==> src/rtl/genesis_bus_pkg.sv <==
// Shared definitions for the Genesis 68k-side bus glue: DMA responder state
// encoding and the default RAM window / open-bus values.
package genesis_bus_pkg;

    localparam logic [23:0] GENESIS_RAM_BASE = 24'hFF0000;
    localparam logic [15:0] OPEN_BUS_DEFAULT = 16'hFFFF;

    typedef enum logic [2:0] {
        ST_IDLE,
        ST_BUS_REQ,
        ST_OWNED,
        ST_READ,
        ST_ACKED,
        ST_RELEASE
    } vbus_state_t;

endpackage

==> src/rtl/vdp_vbus_responder.sv <==
// Responder end of the VDP 68k-bus DMA port. Takes the 68k bus via BR/BG when
// the VDP asks for it, then serves each VBUS_SEL word read from the 68k work
// RAM (or returns open-bus data outside the RAM window) with VBUS_DTACK_N.
// Read-only: VDP DMA never writes through this port.
module vdp_vbus_responder
    import genesis_bus_pkg::*;
#(
    parameter int          MEM_AW      = 12,
    parameter logic [23:0] MEM_BASE    = GENESIS_RAM_BASE,
    parameter int          MEM_LATENCY = 1,
    parameter logic [15:0] OPEN_BUS    = OPEN_BUS_DEFAULT
) (
    input  logic              CLK,
    input  logic              RST_N,
    input  logic              VBUS_DMA_REQ,
    output logic              VBUS_DMA_ACK,
    input  logic              VBUS_SEL,
    input  logic [23:0]       VBUS_ADDR,
    input  logic              VBUS_UDS_N,
    input  logic              VBUS_LDS_N,
    output logic [15:0]       VBUS_DATA,
    output logic              VBUS_DTACK_N,
    output logic              M68_BR_N,
    input  logic              M68_BG_N,
    input  logic              M68_AS_N,
    output logic              MEM_EN,
    output logic [MEM_AW-1:0] MEM_ADDR,
    input  logic [15:0]       MEM_DO
);

    localparam int                CNT_W     = $clog2(MEM_LATENCY + 1);
    localparam logic [CNT_W-1:0]  LAT_CNT   = CNT_W'(MEM_LATENCY);
    localparam logic [24:0]       WIN_BYTES = 25'd1 << (MEM_AW + 1);

    vbus_state_t       state, state_nxt;
    logic [CNT_W-1:0]  lat_cnt, lat_cnt_nxt;
    logic              ack_nxt;
    logic              dtack_n_nxt;
    logic [15:0]       data_nxt;
    logic              br_n_nxt;
    logic              mem_en_nxt;
    logic [MEM_AW-1:0] mem_addr_nxt;

    logic [23:0]       win_off;
    logic              in_win;

    // Byte strobes are irrelevant (full words are always returned) and bit 0
    // of the byte address never selects anything.
    logic unused_inputs;
    assign unused_inputs = ^{VBUS_UDS_N, VBUS_LDS_N, VBUS_ADDR[0]};

    // Window decode: one 24-bit subtract, in window when above the base and
    // the offset stays inside the RAM size (no wrap into the window).
    assign win_off = VBUS_ADDR - MEM_BASE;
    assign in_win  = (VBUS_ADDR >= MEM_BASE) && ({1'b0, win_off} < WIN_BYTES);

    // State and every output are registered; reset returns all to idle values.
    always_ff @(posedge CLK or negedge RST_N) begin
        if (!RST_N) begin
            state        <= ST_IDLE;
            lat_cnt      <= '0;
            VBUS_DMA_ACK <= 1'b0;
            VBUS_DTACK_N <= 1'b1;
            VBUS_DATA    <= '0;
            M68_BR_N     <= 1'b1;
            MEM_EN       <= 1'b0;
            MEM_ADDR     <= '0;
        end else begin
            state        <= state_nxt;
            lat_cnt      <= lat_cnt_nxt;
            VBUS_DMA_ACK <= ack_nxt;
            VBUS_DTACK_N <= dtack_n_nxt;
            VBUS_DATA    <= data_nxt;
            M68_BR_N     <= br_n_nxt;
            MEM_EN       <= mem_en_nxt;
            MEM_ADDR     <= mem_addr_nxt;
        end
    end

    // Next-state and next-output logic; outputs hold unless a transition
    // changes them, MEM_EN defaults low so it only ever pulses for one cycle.
    always_comb begin
        state_nxt    = state;
        lat_cnt_nxt  = lat_cnt;
        ack_nxt      = VBUS_DMA_ACK;
        dtack_n_nxt  = VBUS_DTACK_N;
        data_nxt     = VBUS_DATA;
        br_n_nxt     = M68_BR_N;
        mem_en_nxt   = 1'b0;
        mem_addr_nxt = MEM_ADDR;

        case (state)
            ST_IDLE: begin
                if (VBUS_DMA_REQ) begin
                    state_nxt = ST_BUS_REQ;
                    br_n_nxt  = 1'b0;
                end
            end

            ST_BUS_REQ: begin
                // Grant only counts once the 68k has also finished its cycle.
                if (!VBUS_DMA_REQ) begin
                    state_nxt = ST_RELEASE;
                    ack_nxt   = 1'b0;
                    br_n_nxt  = 1'b1;
                end else if (!M68_BG_N && M68_AS_N) begin
                    state_nxt = ST_OWNED;
                    ack_nxt   = 1'b1;
                end
            end

            ST_OWNED: begin
                lat_cnt_nxt = '0;
                // A pending select takes priority over a dropped request.
                if (VBUS_SEL) begin
                    if (in_win) begin
                        state_nxt    = ST_READ;
                        mem_en_nxt   = 1'b1;
                        mem_addr_nxt = win_off[MEM_AW:1];
                    end else begin
                        state_nxt   = ST_ACKED;
                        data_nxt    = OPEN_BUS;
                        dtack_n_nxt = 1'b0;
                    end
                end else if (!VBUS_DMA_REQ) begin
                    state_nxt = ST_RELEASE;
                    ack_nxt   = 1'b0;
                    br_n_nxt  = 1'b1;
                end
            end

            ST_READ: begin
                // Request changes are ignored here; the read always completes.
                if (lat_cnt == LAT_CNT) begin
                    state_nxt   = ST_ACKED;
                    data_nxt    = MEM_DO;
                    dtack_n_nxt = 1'b0;
                    lat_cnt_nxt = '0;
                end else begin
                    lat_cnt_nxt = lat_cnt + CNT_W'(1);
                end
            end

            ST_ACKED: begin
                // Leaving only on SEL low guarantees a held SEL is served once.
                if (!VBUS_SEL) begin
                    dtack_n_nxt = 1'b1;
                    if (VBUS_DMA_REQ) begin
                        state_nxt = ST_OWNED;
                    end else begin
                        state_nxt = ST_RELEASE;
                        ack_nxt   = 1'b0;
                        br_n_nxt  = 1'b1;
                    end
                end
            end

            ST_RELEASE: begin
                // One idle cycle keeps BR_N high for at least a cycle.
                state_nxt = ST_IDLE;
            end

            default: begin
                state_nxt = ST_IDLE;
            end
        endcase
    end

endmodule

==> config.mk <==
export PLATFORM = asap7
export DESIGN_NAME = vdp_vbus_responder
export DESIGN_NICKNAME = d
export VERILOG_FILES = /design/src/rtl/genesis_bus_pkg.sv /design/src/rtl/vdp_vbus_responder.sv
export SDC_FILE = /design/constraint.sdc
export NUM_CORES = 1
export LEC_CHECK = 0
export ABC_AREA = 1
export BUFFER_PORTS_ARGS = -buffer_cell BUFx2_ASAP7_75t_R
export CELL_PAD_IN_SITES_DETAIL_PLACEMENT = 0
export CELL_PAD_IN_SITES_GLOBAL_PLACEMENT = 1
export CORE_ASPECT_RATIO = 2
export CORE_MARGIN = 1
export CORE_UTILIZATION = 42
export CORNER = TC
export CTS_CLUSTER_SIZE = 16
export DETAILED_ROUTE_END_ITERATION = 16
export PLACE_DENSITY = 0.91
export SLEW_MARGIN = 20
export SYNTH_ARGS = -nofsm -noshare
export SYNTH_HDL_FRONTEND = slang
export SYNTH_SLANG_ARGS = --single-unit
==> constraint.sdc <==
# times in ps, capacitances in fF
create_clock -name CLK -period 310 [get_ports CLK]
set_input_delay 62 -clock CLK [delete_from_list [all_inputs] [get_ports CLK]]
set_output_delay 62 -clock CLK [all_outputs]
set_load 2 [all_outputs]
==> impl_metrics.csv, run 1 <==
group,metric,value,unit
outcome,status,"completed",
detailed_routing,m4_wirelength,54,um
synthesis,synthesis.area,38.6,sq um
timing,fmax,3.54,GHz
worst_setup_path,critPathSlowestCell,"DFFASRHQNx1",
power,peakVddDrop,3.23,mV
synthesis,synth_cell_types,26,
worst_setup_path,crit_arrival,320,ps
worst_setup_path,cp_num_buf_inv,2,
detailed_routing,first_pass_iters,2,
finish,mostFrequentLayoutCells,"BUFx2 (77), INVx1 (46), DFFASRHQNx1 (36), TIEHIx1 (36), NAND2x1 (36)",
worst_setup_path,cp_max_fo,9,
global_routing,grt_overflow,0,
detailed_routing,topRoutingLayerUsed,"M5",
finish,utilization,55.1,%
hold_path,hp-start,"VBUS_ADDR[12]",
worst_setup_path,critical_path_class,"flop to flop",
detailed_routing,vias,2677,
finish,drive_gt1_share,32.3,%
timing,finalCriticalPeriod,282,ps
timing,slew_headroom,58.0,%
detailed_routing,drtAntennaViolNets,0,
synthesis,synth_seq_cells,36,
floorplanning,rows,49,
place,dpl_worst_slack,28.0,ps
global_routing,grt_pass1_wl,1250,um
timing,fin_ws,27.9,ps
detailed_routing,drt-initial-drc-count,27,
power,internal_power,0.359,mW
clock_network,cts.repair.resized,0,
worst_setup_path,critical-path-top-delay-family,"simple AND/OR/NAND/NOR gates",
global_routing,grt.total_usage,7.26,%
worst_setup_path,end_kind,"flop",
power,sw_frac_of_total,46.5,%
clock_network,cts_tree,"done",
place,place_area,48.3,sq um
timing,period_share,91.0,%
finish,diodes,0,
clock_network,clkTransAtPathRegs,23,ps
synthesis,yosys-top-cells-area,"DFFASRHQNx1 (35%), NAND2x1 (8.2%), NOR2x2 (7.9%), AOI21x1 (7.6%), NOR2x1 (7.3%)",
clock_network,hold_buffers,0,
worst_setup_path,reg2reg_depth,8,
place,dp.cells,499,
power,power_frac_comb,57.4,%
worst_setup_path,rr_endpoint,"state[1]$_DFFE_PN0P_",
worst_setup_path,cpPeakStageDelay,80,ps
detailed_routing,wire_per_inst,1.48,um
worst_setup_path,worstSetupStartpointType,"flop",
worst_setup_path,crit_chain,"BUFx3, NAND2x1, NOR2x1, NAND2x1, NAND2x1, NOR3x1, INVx1, OAI21x1",
clock_network,clock-root-buffer,"BUFx4",
power,power_density,13600,nW/um^2
worst_setup_path,rrSetupSlack,28,ps
clock_network,postCtsSetupRepairBufs,0,
clock_network,htreeDepth,2,
worst_setup_path,crit_cells,8,
flow_run,cap_violations,0,
synthesis,synth.avg_cell_area,0.132,sq um
detailed_routing,viasPerCell,5.28,
timing,hold_violations,0,
floorplanning,die_w,8.78,um
floorplanning,core,89.3,sq um
synthesis,postSynthCellCount,292,
finish,layout_commonest_cell,"BUFx2",
worst_setup_path,rr_startpoint,"state[0]$_DFFE_PN0P_",
power,p_seq_share,28.9,%
detailed_routing,routed_wl,751,um
worst_setup_path,worstPathRequired,348,ps
clock_network,cts_inserted_buffers,5,
finish,instances_no_fill,507,
floorplanning,dieArea,136,sq um
timing,skew,2.99,ps
hold_path,hold-path-cell-count,3,
clock_network,cts_sinks,36,
floorplanning,die_height,15.6,um
power,clkPwrFrac,13.7,%
synthesis,yosys.area.top_type,"DFFASRHQNx1",
timing,tns,0,ps
power,p_total,0.671,mW
clock_network,max-clock-path-buffers,2,
floorplanning,io_pins,80,
clock_network,clk_latency,55,ps
detailed_routing,route.detailed.drc,0,
place,dp_hpwl,638,um
finish,fin_nets,456,
timing,setup_viol,0,
detailed_routing,drt-m2-wl,208,um
global_routing,grt_max_degree,29,
worst_setup_path,crit_top_cell,"NAND2x1",
timing,grt_setup_unrepaired,"false",
timing,holdWs,21.6,ps
finish,nFillCells,543,
synthesis,ys_warn_count,1,
finish,areaGrowthSynthToFinish,27.4,%
global_routing,first_global_vias,2788,
power,p_switching,0.312,mW
hold_path,hold_end,"MEM_ADDR[11]$_DFFE_PN0P_",
place,portBuffers,76,
finish,finalInstanceArea,49.2,sq um
synthesis,netlist.area_leader.share,35.4,%
power,p_leak,35.4,nW
synthesis,ys_seq_area_share,35.4,%
hold_path,hp-class,"input pin to flop",
timing,drv_slew,0,
place,place_congestion,0.511,
timing,worst_pin_slew,134,ps
detailed_routing,dr_wl_m3,438,um
floorplanning,initial_utilization,43.2,%
## cells in the mapped netlist
cell type / n
INVx1: 46
DFFASRHQNx1: 36
NAND2x1: 36
NOR2x1: 32
AOI21x1: 25
NOR2x2: 21
OAI21x1: 20
OR3x1: 18
NAND3x1: 15
BUFx2: 11
NOR3x1: 6
AND2x2: 4
AO21x1: 4
BUFx3: 2
BUFx6f: 2
INVx2: 2
INVx3: 2
OAI22x1: 2
AOI211x1: 1
BUFx12f: 1
INVx4: 1
NAND2x2: 1
NOR3x2: 1
OA21x2: 1
OR2x2: 1
TIEHIx1: 1
## power by group through the flow
stage	clock (mW)	combinational [mW]	sequential [mW]
2_1_floorplan	0	0.322	0.189
3_3_place_gp	0	0.384	0.198
3_5_place_dp	0	0.389	0.198
4_1_cts	0.0932	0.389	0.194
5_1_grt	0.0965	0.406	0.197
6_report	0.0917	0.385	0.194
## cell type report
class                      instances  area (sq um)  share of cell area, %
clock inverter                     1        0.0875                  0.178
tap                               98          2.86                   5.81
multi-input combinational        188          21.0                   42.7
timing repair buffer              90          6.88                   14.0
inverter                          51          2.36                   4.80
clock buffer                       7         0.758                   1.54
sequential                        36          13.6                   27.8
tie                               36          1.57                   3.20
## worst register-to-register path, delay by kind of cell, from the launching register on
| family | cells | stage delay [ps] |
|---|---|---|
| buf+inv | 2 | 56 |
| flops | 1 | 80 |
| simple gates | 5 | 113 |
| compound gates | 1 | 15 |
## state kept, by name (all words and copies together), names as in the netlist
register      cells
MEM_EN            1
lat_cnt           1
VBUS_DATA        16
MEM_ADDR         12
M68_BR_N          1
VBUS_DMA_ACK      1
VBUS_DTACK_N      1
state             3
## worst max path at each step
stage | startpoint | endpoint | slack (ps)
6_report | state[0]$_DFFE_PN0P_ | state[1]$_DFFE_PN0P_ | 28
5_1_grt | state[0]$_DFFE_PN0P_ | state[1]$_DFFE_PN0P_ | 13
4_1_cts | state[0]$_DFFE_PN0P_ | state[1]$_DFFE_PN0P_ | 28
3_5_place_dp | state[0]$_DFFE_PN0P_ | state[1]$_DFFE_PN0P_ | 28
3_3_place_gp | state[0]$_DFFE_PN0P_ | state[1]$_DFFE_PN0P_ | 29
2_1_floorplan | state[2]$_DFFE_PN0P_ | VBUS_DTACK_N$_DFFE_PN1P_ | 30
## routing by layer
metal  vias up  global-route usage, %
M4          46                   1.93
M5           0                   3.76
M7           -                      0
M1        1098                      -
M2        1416                   12.0
M3         117                   17.2
M6           0                      0
## kinds of logic (layout without fill, tap and decap cells)
logic type | after synthesis | after routing | share of synthesized area (%)
other | 1 | 36 | 0.113
buffers and inverters | 67 | 149 | 10.1
flip-flops | 36 | 36 | 35.4
AO/OA/AOI/OAI | 53 | 53 | 16.0
AND/OR/NAND/NOR | 135 | 135 | 38.4
Note: power is estimated with default switching activity, not from simulation.
==> run 2, diff against run 1 <==
--- a/config.mk
+++ b/config.mk
@@ -15,7 +15,7 @@
 export CORNER = TC
 export CTS_CLUSTER_SIZE = 16
 export DETAILED_ROUTE_END_ITERATION = 16
-export PLACE_DENSITY = 0.91
+export PLACE_DENSITY_LB_ADDON = 0.1
 export SLEW_MARGIN = 20
 export SYNTH_ARGS = -nofsm -noshare
 export SYNTH_HDL_FRONTEND = slang
==> impl_metrics.csv, run 2 (synthesis gave the netlist of run 1 again) <==
group,metric,value,unit
detailed_routing,routed_wl,768,um
timing,drv_slew,0,
finish,nFillCells,554,
timing,period_share,91.3,%
clock_network,clk_latency,55,ps
detailed_routing,viasPerCell,5.33,
finish,fin_nets,454,
finish,mostFrequentLayoutCells,"BUFx2 (76), INVx1 (46), DFFASRHQNx1 (36), TIEHIx1 (36), NAND2x1 (36)",
global_routing,grt.total_usage,7.40,%
finish,diodes,0,
clock_network,clock-root-buffer,"BUFx4",
worst_setup_path,crit_arrival,322,ps
timing,setup_viol,0,
hold_path,hp-class,"input pin to asynchronous set/reset pin",
clock_network,htreeDepth,2,
flow_run,cap_violations,0,
finish,regMostFlops,"VBUS_DATA",
detailed_routing,route.detailed.drc,0,
timing,fin_ws,26.9,ps
floorplanning,core,89.3,sq um
clock_network,cts_sinks,36,
floorplanning,initial_utilization,43.2,%
timing,hold_violations,0,
finish,drive_gt1_share,31.8,%
clock_network,cts_inserted_buffers,5,
detailed_routing,vias,2684,
timing,worst_pin_slew,118,ps
place,portBuffers,76,
detailed_routing,drtAntennaViolNets,0,
worst_setup_path,critical_path_class,"flop to flop",
clock_network,hold_buffers,0,
timing,slew_headroom,63.1,%
clock_network,max-clock-path-buffers,2,
global_routing,grt_overflow,0,
worst_setup_path,worstPathRequired,349,ps
finish,layout_commonest_cell,"BUFx2",
floorplanning,io_pins,80,
clock_network,postCtsSetupRepairBufs,0,
place,dp_hpwl,626,um
clock_network,cts_tree,"done",
global_routing,grt_max_degree,30,
global_routing,grt_pass1_wl,1280,um
place,dpl_worst_slack,28.2,ps
timing,skew,3.04,ps
timing,finalCriticalPeriod,283,ps
timing,holdWs,20.2,ps
timing,grt_setup_unrepaired,"false",
floorplanning,rows,49,
global_routing,first_global_vias,2830,
power,p_leak,35.3,nW
power,peakVddDrop,3.33,mV
worst_setup_path,cp_max_fo,17,
finish,top_regs,"VBUS_DATA x16, MEM_ADDR x12, state x3",
timing,fmax,3.53,GHz
floorplanning,dieArea,136,sq um
worst_setup_path,end_kind,"flop",
floorplanning,die_height,15.6,um
clock_network,clkTransAtPathRegs,22,ps
detailed_routing,drt-initial-drc-count,3,
place,place_congestion,0.527,
clock_network,cts.repair.resized,0,
detailed_routing,first_pass_iters,3,
finish,largest_reg_flops,16,
finish,areaGrowthSynthToFinish,27.3,%
power,power_density,13700,nW/um^2
worst_setup_path,worstSetupStartpointType,"flop",
timing,tns,0,ps
detailed_routing,wire_per_inst,1.52,um
floorplanning,die_w,8.78,um
outcome,status,"completed",
[run 2: power by group]
group          switching [mW]  leakage [nW]  internal, mW  total, mW
logic                   0.241          27.9         0.141      0.382
clock network          0.0451          1.07        0.0507     0.0958
registers              0.0225          6.31         0.173      0.196
[run 2: critical path, cell delays in order, from the launching register on]
cell,delay [ps]
DFFASRHQNx1,94
BUFx6f,40
NOR3x2,23
NOR2x2,15
BUFx3,45
AOI21x1,27
NOR2x2,13
[run 2: metal layers]
layer  up-vias  wire [um]  track usage [%]  share of wire (%)
M7           -          0                0                  0
M6           0          0                0                  0
M5           0         45             3.46                5.9
M4          43         52             2.57                6.8
M3         117        441             17.8                 57
M2        1431        228             11.7                 30
M1        1093          -                -                  -
[run 2: path summary, 6_finish.rpt]
check                                    startpoint                        end  slack, ps  cells after the start
max in group asynchronous                     RST_N   VBUS_DATA[9]$_DFFE_PN0P_        207                      2
min                                           RST_N           MEM_EN$_DFF_PN0_         20                      1
min reg2reg                VBUS_DMA_ACK$_DFFE_PN0P_   VBUS_DMA_ACK$_DFFE_PN0P_         58                      1
max reg2reg                    state[0]$_DFFE_PN0P_  VBUS_DATA[15]$_DFFE_PN0P_         27                      6
max                            state[0]$_DFFE_PN0P_  VBUS_DATA[15]$_DFFE_PN0P_         27                      6
min in group CLK                      VBUS_ADDR[12]   MEM_ADDR[11]$_DFFE_PN0P_         24                      3
[run 2: final cells by class]
type | count | area [sq um] | share of cell area [%]
Clock buffer | 7 | 0.860 | 1.75
Tie cell | 36 | 1.57 | 3.21
Inverter | 51 | 2.36 | 4.81
Timing Repair Buffer | 88 | 6.82 | 13.9
Tap cell | 98 | 2.86 | 5.82
Sequential cell | 36 | 13.6 | 27.8
Multi-Input combinational cell | 188 | 21.0 | 42.7
[run 2: metrics by stage]
stage	power, mW	utilization [%]	cells	area (sq um)
2_1_floorplan	0.511	-	327	40.1
3_3_place_gp	0.584	54.0	497	48.3
3_5_place_dp	0.586	54.0	497	48.3
4_1_cts	0.681	55.0	504	49.1
5_1_grt	0.703	55.0	504	49.1
6_report	0.674	55.0	504	49.1
==> run 3, diff against run 2 <==
--- a/config.mk
+++ b/config.mk
@@ -16,7 +16,7 @@
 export CTS_CLUSTER_SIZE = 16
 export DETAILED_ROUTE_END_ITERATION = 16
 export PLACE_DENSITY_LB_ADDON = 0.1
-export SLEW_MARGIN = 20
+export SLEW_MARGIN = 10
 export SYNTH_ARGS = -nofsm -noshare
 export SYNTH_HDL_FRONTEND = slang
 export SYNTH_SLANG_ARGS = --single-unit
==> constraint.sdc (replaced) <==
# times in ps, capacitances in fF
create_clock -name CLK -period 310 [get_ports CLK]
set_input_delay 31 -clock CLK [delete_from_list [all_inputs] [get_ports CLK]]
set_output_delay 31 -clock CLK [all_outputs]
set_load 2 [all_outputs]
==> impl_metrics.csv, run 3 (synthesis gave the netlist of run 1 again) <==
group,metric,value,unit
global_routing,grt.total_usage,7.45,%
clock_network,cts_sinks,36,
worst_setup_path,crit_cells,7,
clock_network,postCtsSetupRepairBufs,0,
global_routing,first_global_vias,2837,
detailed_routing,vias,2816,
finish,nFillCells,579,
global_routing,grt_pass1_wl,1290,um
place,dp_hpwl,621,um
hold_path,hp-class,"input pin to asynchronous set/reset pin",
detailed_routing,viasPerCell,5.44,
timing,drv_slew,0,
place,portBuffers,76,
finish,fin_nets,467,
floorplanning,rows,49,
clock_network,cts_tree,"done",
timing,fmax,3.47,GHz
global_routing,grt_overflow,0,
place,place_congestion,0.527,
worst_setup_path,cpPeakStageDelay,96,ps
clock_network,clk_latency,56,ps
floorplanning,io_pins,80,
clock_network,clock-root-buffer,"BUFx4",
clock_network,max-clock-path-buffers,2,
detailed_routing,drtAntennaViolNets,0,
worst_setup_path,crit_chain,"INVx3, NOR2x2, INVx2, OAI21x1, BUFx6f, NOR2x1, NOR2x1",
flow_run,cap_violations,0,
floorplanning,die_w,8.78,um
timing,tns,0,ps
floorplanning,die_height,15.6,um
timing,slew_headroom,63.7,%
worst_setup_path,reg2reg_depth,7,
finish,largest_reg_flops,16,
detailed_routing,first_pass_iters,3,
worst_setup_path,critical_path_class,"flop to flop",
timing,finalCriticalPeriod,288,ps
worst_setup_path,worstSetupStartpointType,"flop",
finish,finalInstanceArea,50.0,sq um
floorplanning,dieArea,136,sq um
worst_setup_path,crit_arrival,327,ps
global_routing,grt_max_degree,30,
timing,skew,3.24,ps
worst_setup_path,cp_max_fo,17,
clock_network,cts.repair.resized,0,
outcome,status,"completed",
detailed_routing,wire_per_inst,1.50,um
place,place_area,48.2,sq um
finish,regMostFlops,"VBUS_DATA",
floorplanning,initial_utilization,43.2,%
worst_setup_path,worstPathRequired,349,ps
finish,layout_commonest_cell,"BUFx2",
worst_setup_path,crit_top_cell,"NOR2x1",
power,power_density,13500,nW/um^2
power,peakVddDrop,2.83,mV
detailed_routing,drt-initial-drc-count,55,
detailed_routing,routed_wl,775,um
clock_network,htreeDepth,2,
worst_setup_path,critical-path-top-delay-family,"flip-flops",
timing,period_share,93.0,%
worst_setup_path,end_kind,"flop",
clock_network,clkTransAtPathRegs,24,ps
detailed_routing,route.detailed.drc,0,
worst_setup_path,cp_num_buf_inv,3,
power,p_leak,36.1,nW
finish,diodes,0,
timing,worst_pin_slew,116,ps
timing,grt_setup_unrepaired,"false",
timing,setup_viol,0,
clock_network,cts_inserted_buffers,5,
floorplanning,core,89.3,sq um
worst_setup_path,critPathSlowestCell,"DFFASRHQNx1",
finish,top_regs,"VBUS_DATA x16, MEM_ADDR x12, state x3",
finish,drive_gt1_share,34.0,%
finish,areaGrowthSynthToFinish,29.7,%
finish,mostFrequentLayoutCells,"BUFx2 (89), INVx1 (46), DFFASRHQNx1 (36), TIEHIx1 (36), NAND2x1 (36)",
timing,hold_violations,0,
==> run 3: per-stage QoR <==
step	cells	setup WS [ps]	utilization [%]	hold WS (ps)	total power [mW]
2_1_floorplan	327	30.1	-	4.33	0.511
3_3_place_gp	497	29.0	54.0	53.9	0.585
3_5_place_dp	497	26.8	54.0	52.2	0.586
4_1_cts	518	25.9	56.0	3.20	0.684
5_1_grt	518	14.9	56.0	0.787	0.708
6_report	518	21.8	56.0	1.74	0.677
==> run 3: area by class of cell <==
type / count / area (sq um) / share of cell area [%]
Clock buffer: 6 / 0.714 / 1.43
Clock inverter: 2 / 0.160 / 0.321
Sequential cell: 36 / 13.6 / 27.3
Timing Repair Buffer: 101 / 7.71 / 15.4
Tap cell: 98 / 2.86 / 5.71
Tie cell: 36 / 1.57 / 3.15
Multi-Input combinational cell: 188 / 21.0 / 42.0
Inverter: 51 / 2.36 / 4.72
==> run 3: power breakdown <==
group	leakage (nW)	switching (mW)	internal, mW
clock	1.08	0.0498	0.0455
sequential	6.31	0.0228	0.173
combinational	28.7	0.243	0.143
total	36.1	0.315	0.361
==> run 3: metal layers <==
metal | part of all wire [%] | wire [um] | global-route usage [%] | vias up
M7 | 0 | 0 | 0 | -
M6 | 0 | 0 | 0 | 0
M5 | 5.8 | 45 | 3.49 | 0
M4 | 6.7 | 52 | 2.51 | 44
M3 | 57 | 444 | 17.5 | 120
M2 | 30 | 232 | 12.4 | 1531
M1 | - | - | - | 1121
==> run 3: timing repair <==
action | in CTS | in global routing
hold buffers | 13 | 0
endpoints found under the setup margin | 0 | 0
hold endpoints to repair | 33 | 0
==> run 3: path summary, 6_finish.rpt <==
path	startpoint	to	slack, ps
min	RST_N	MEM_EN$_DFF_PN0_	2
max in group asynchronous	RST_N	VBUS_DATA[6]$_DFFE_PN0P_	225
max reg2reg	state[0]$_DFFE_PN0P_	VBUS_DATA[13]$_DFFE_PN0P_	22
min in group CLK	VBUS_ADDR[12]	MEM_ADDR[11]$_DFFE_PN0P_	8
max	state[0]$_DFFE_PN0P_	VBUS_DATA[13]$_DFFE_PN0P_	22
min reg2reg	VBUS_DTACK_N$_DFFE_PN1P_	VBUS_DTACK_N$_DFFE_PN1P_	57
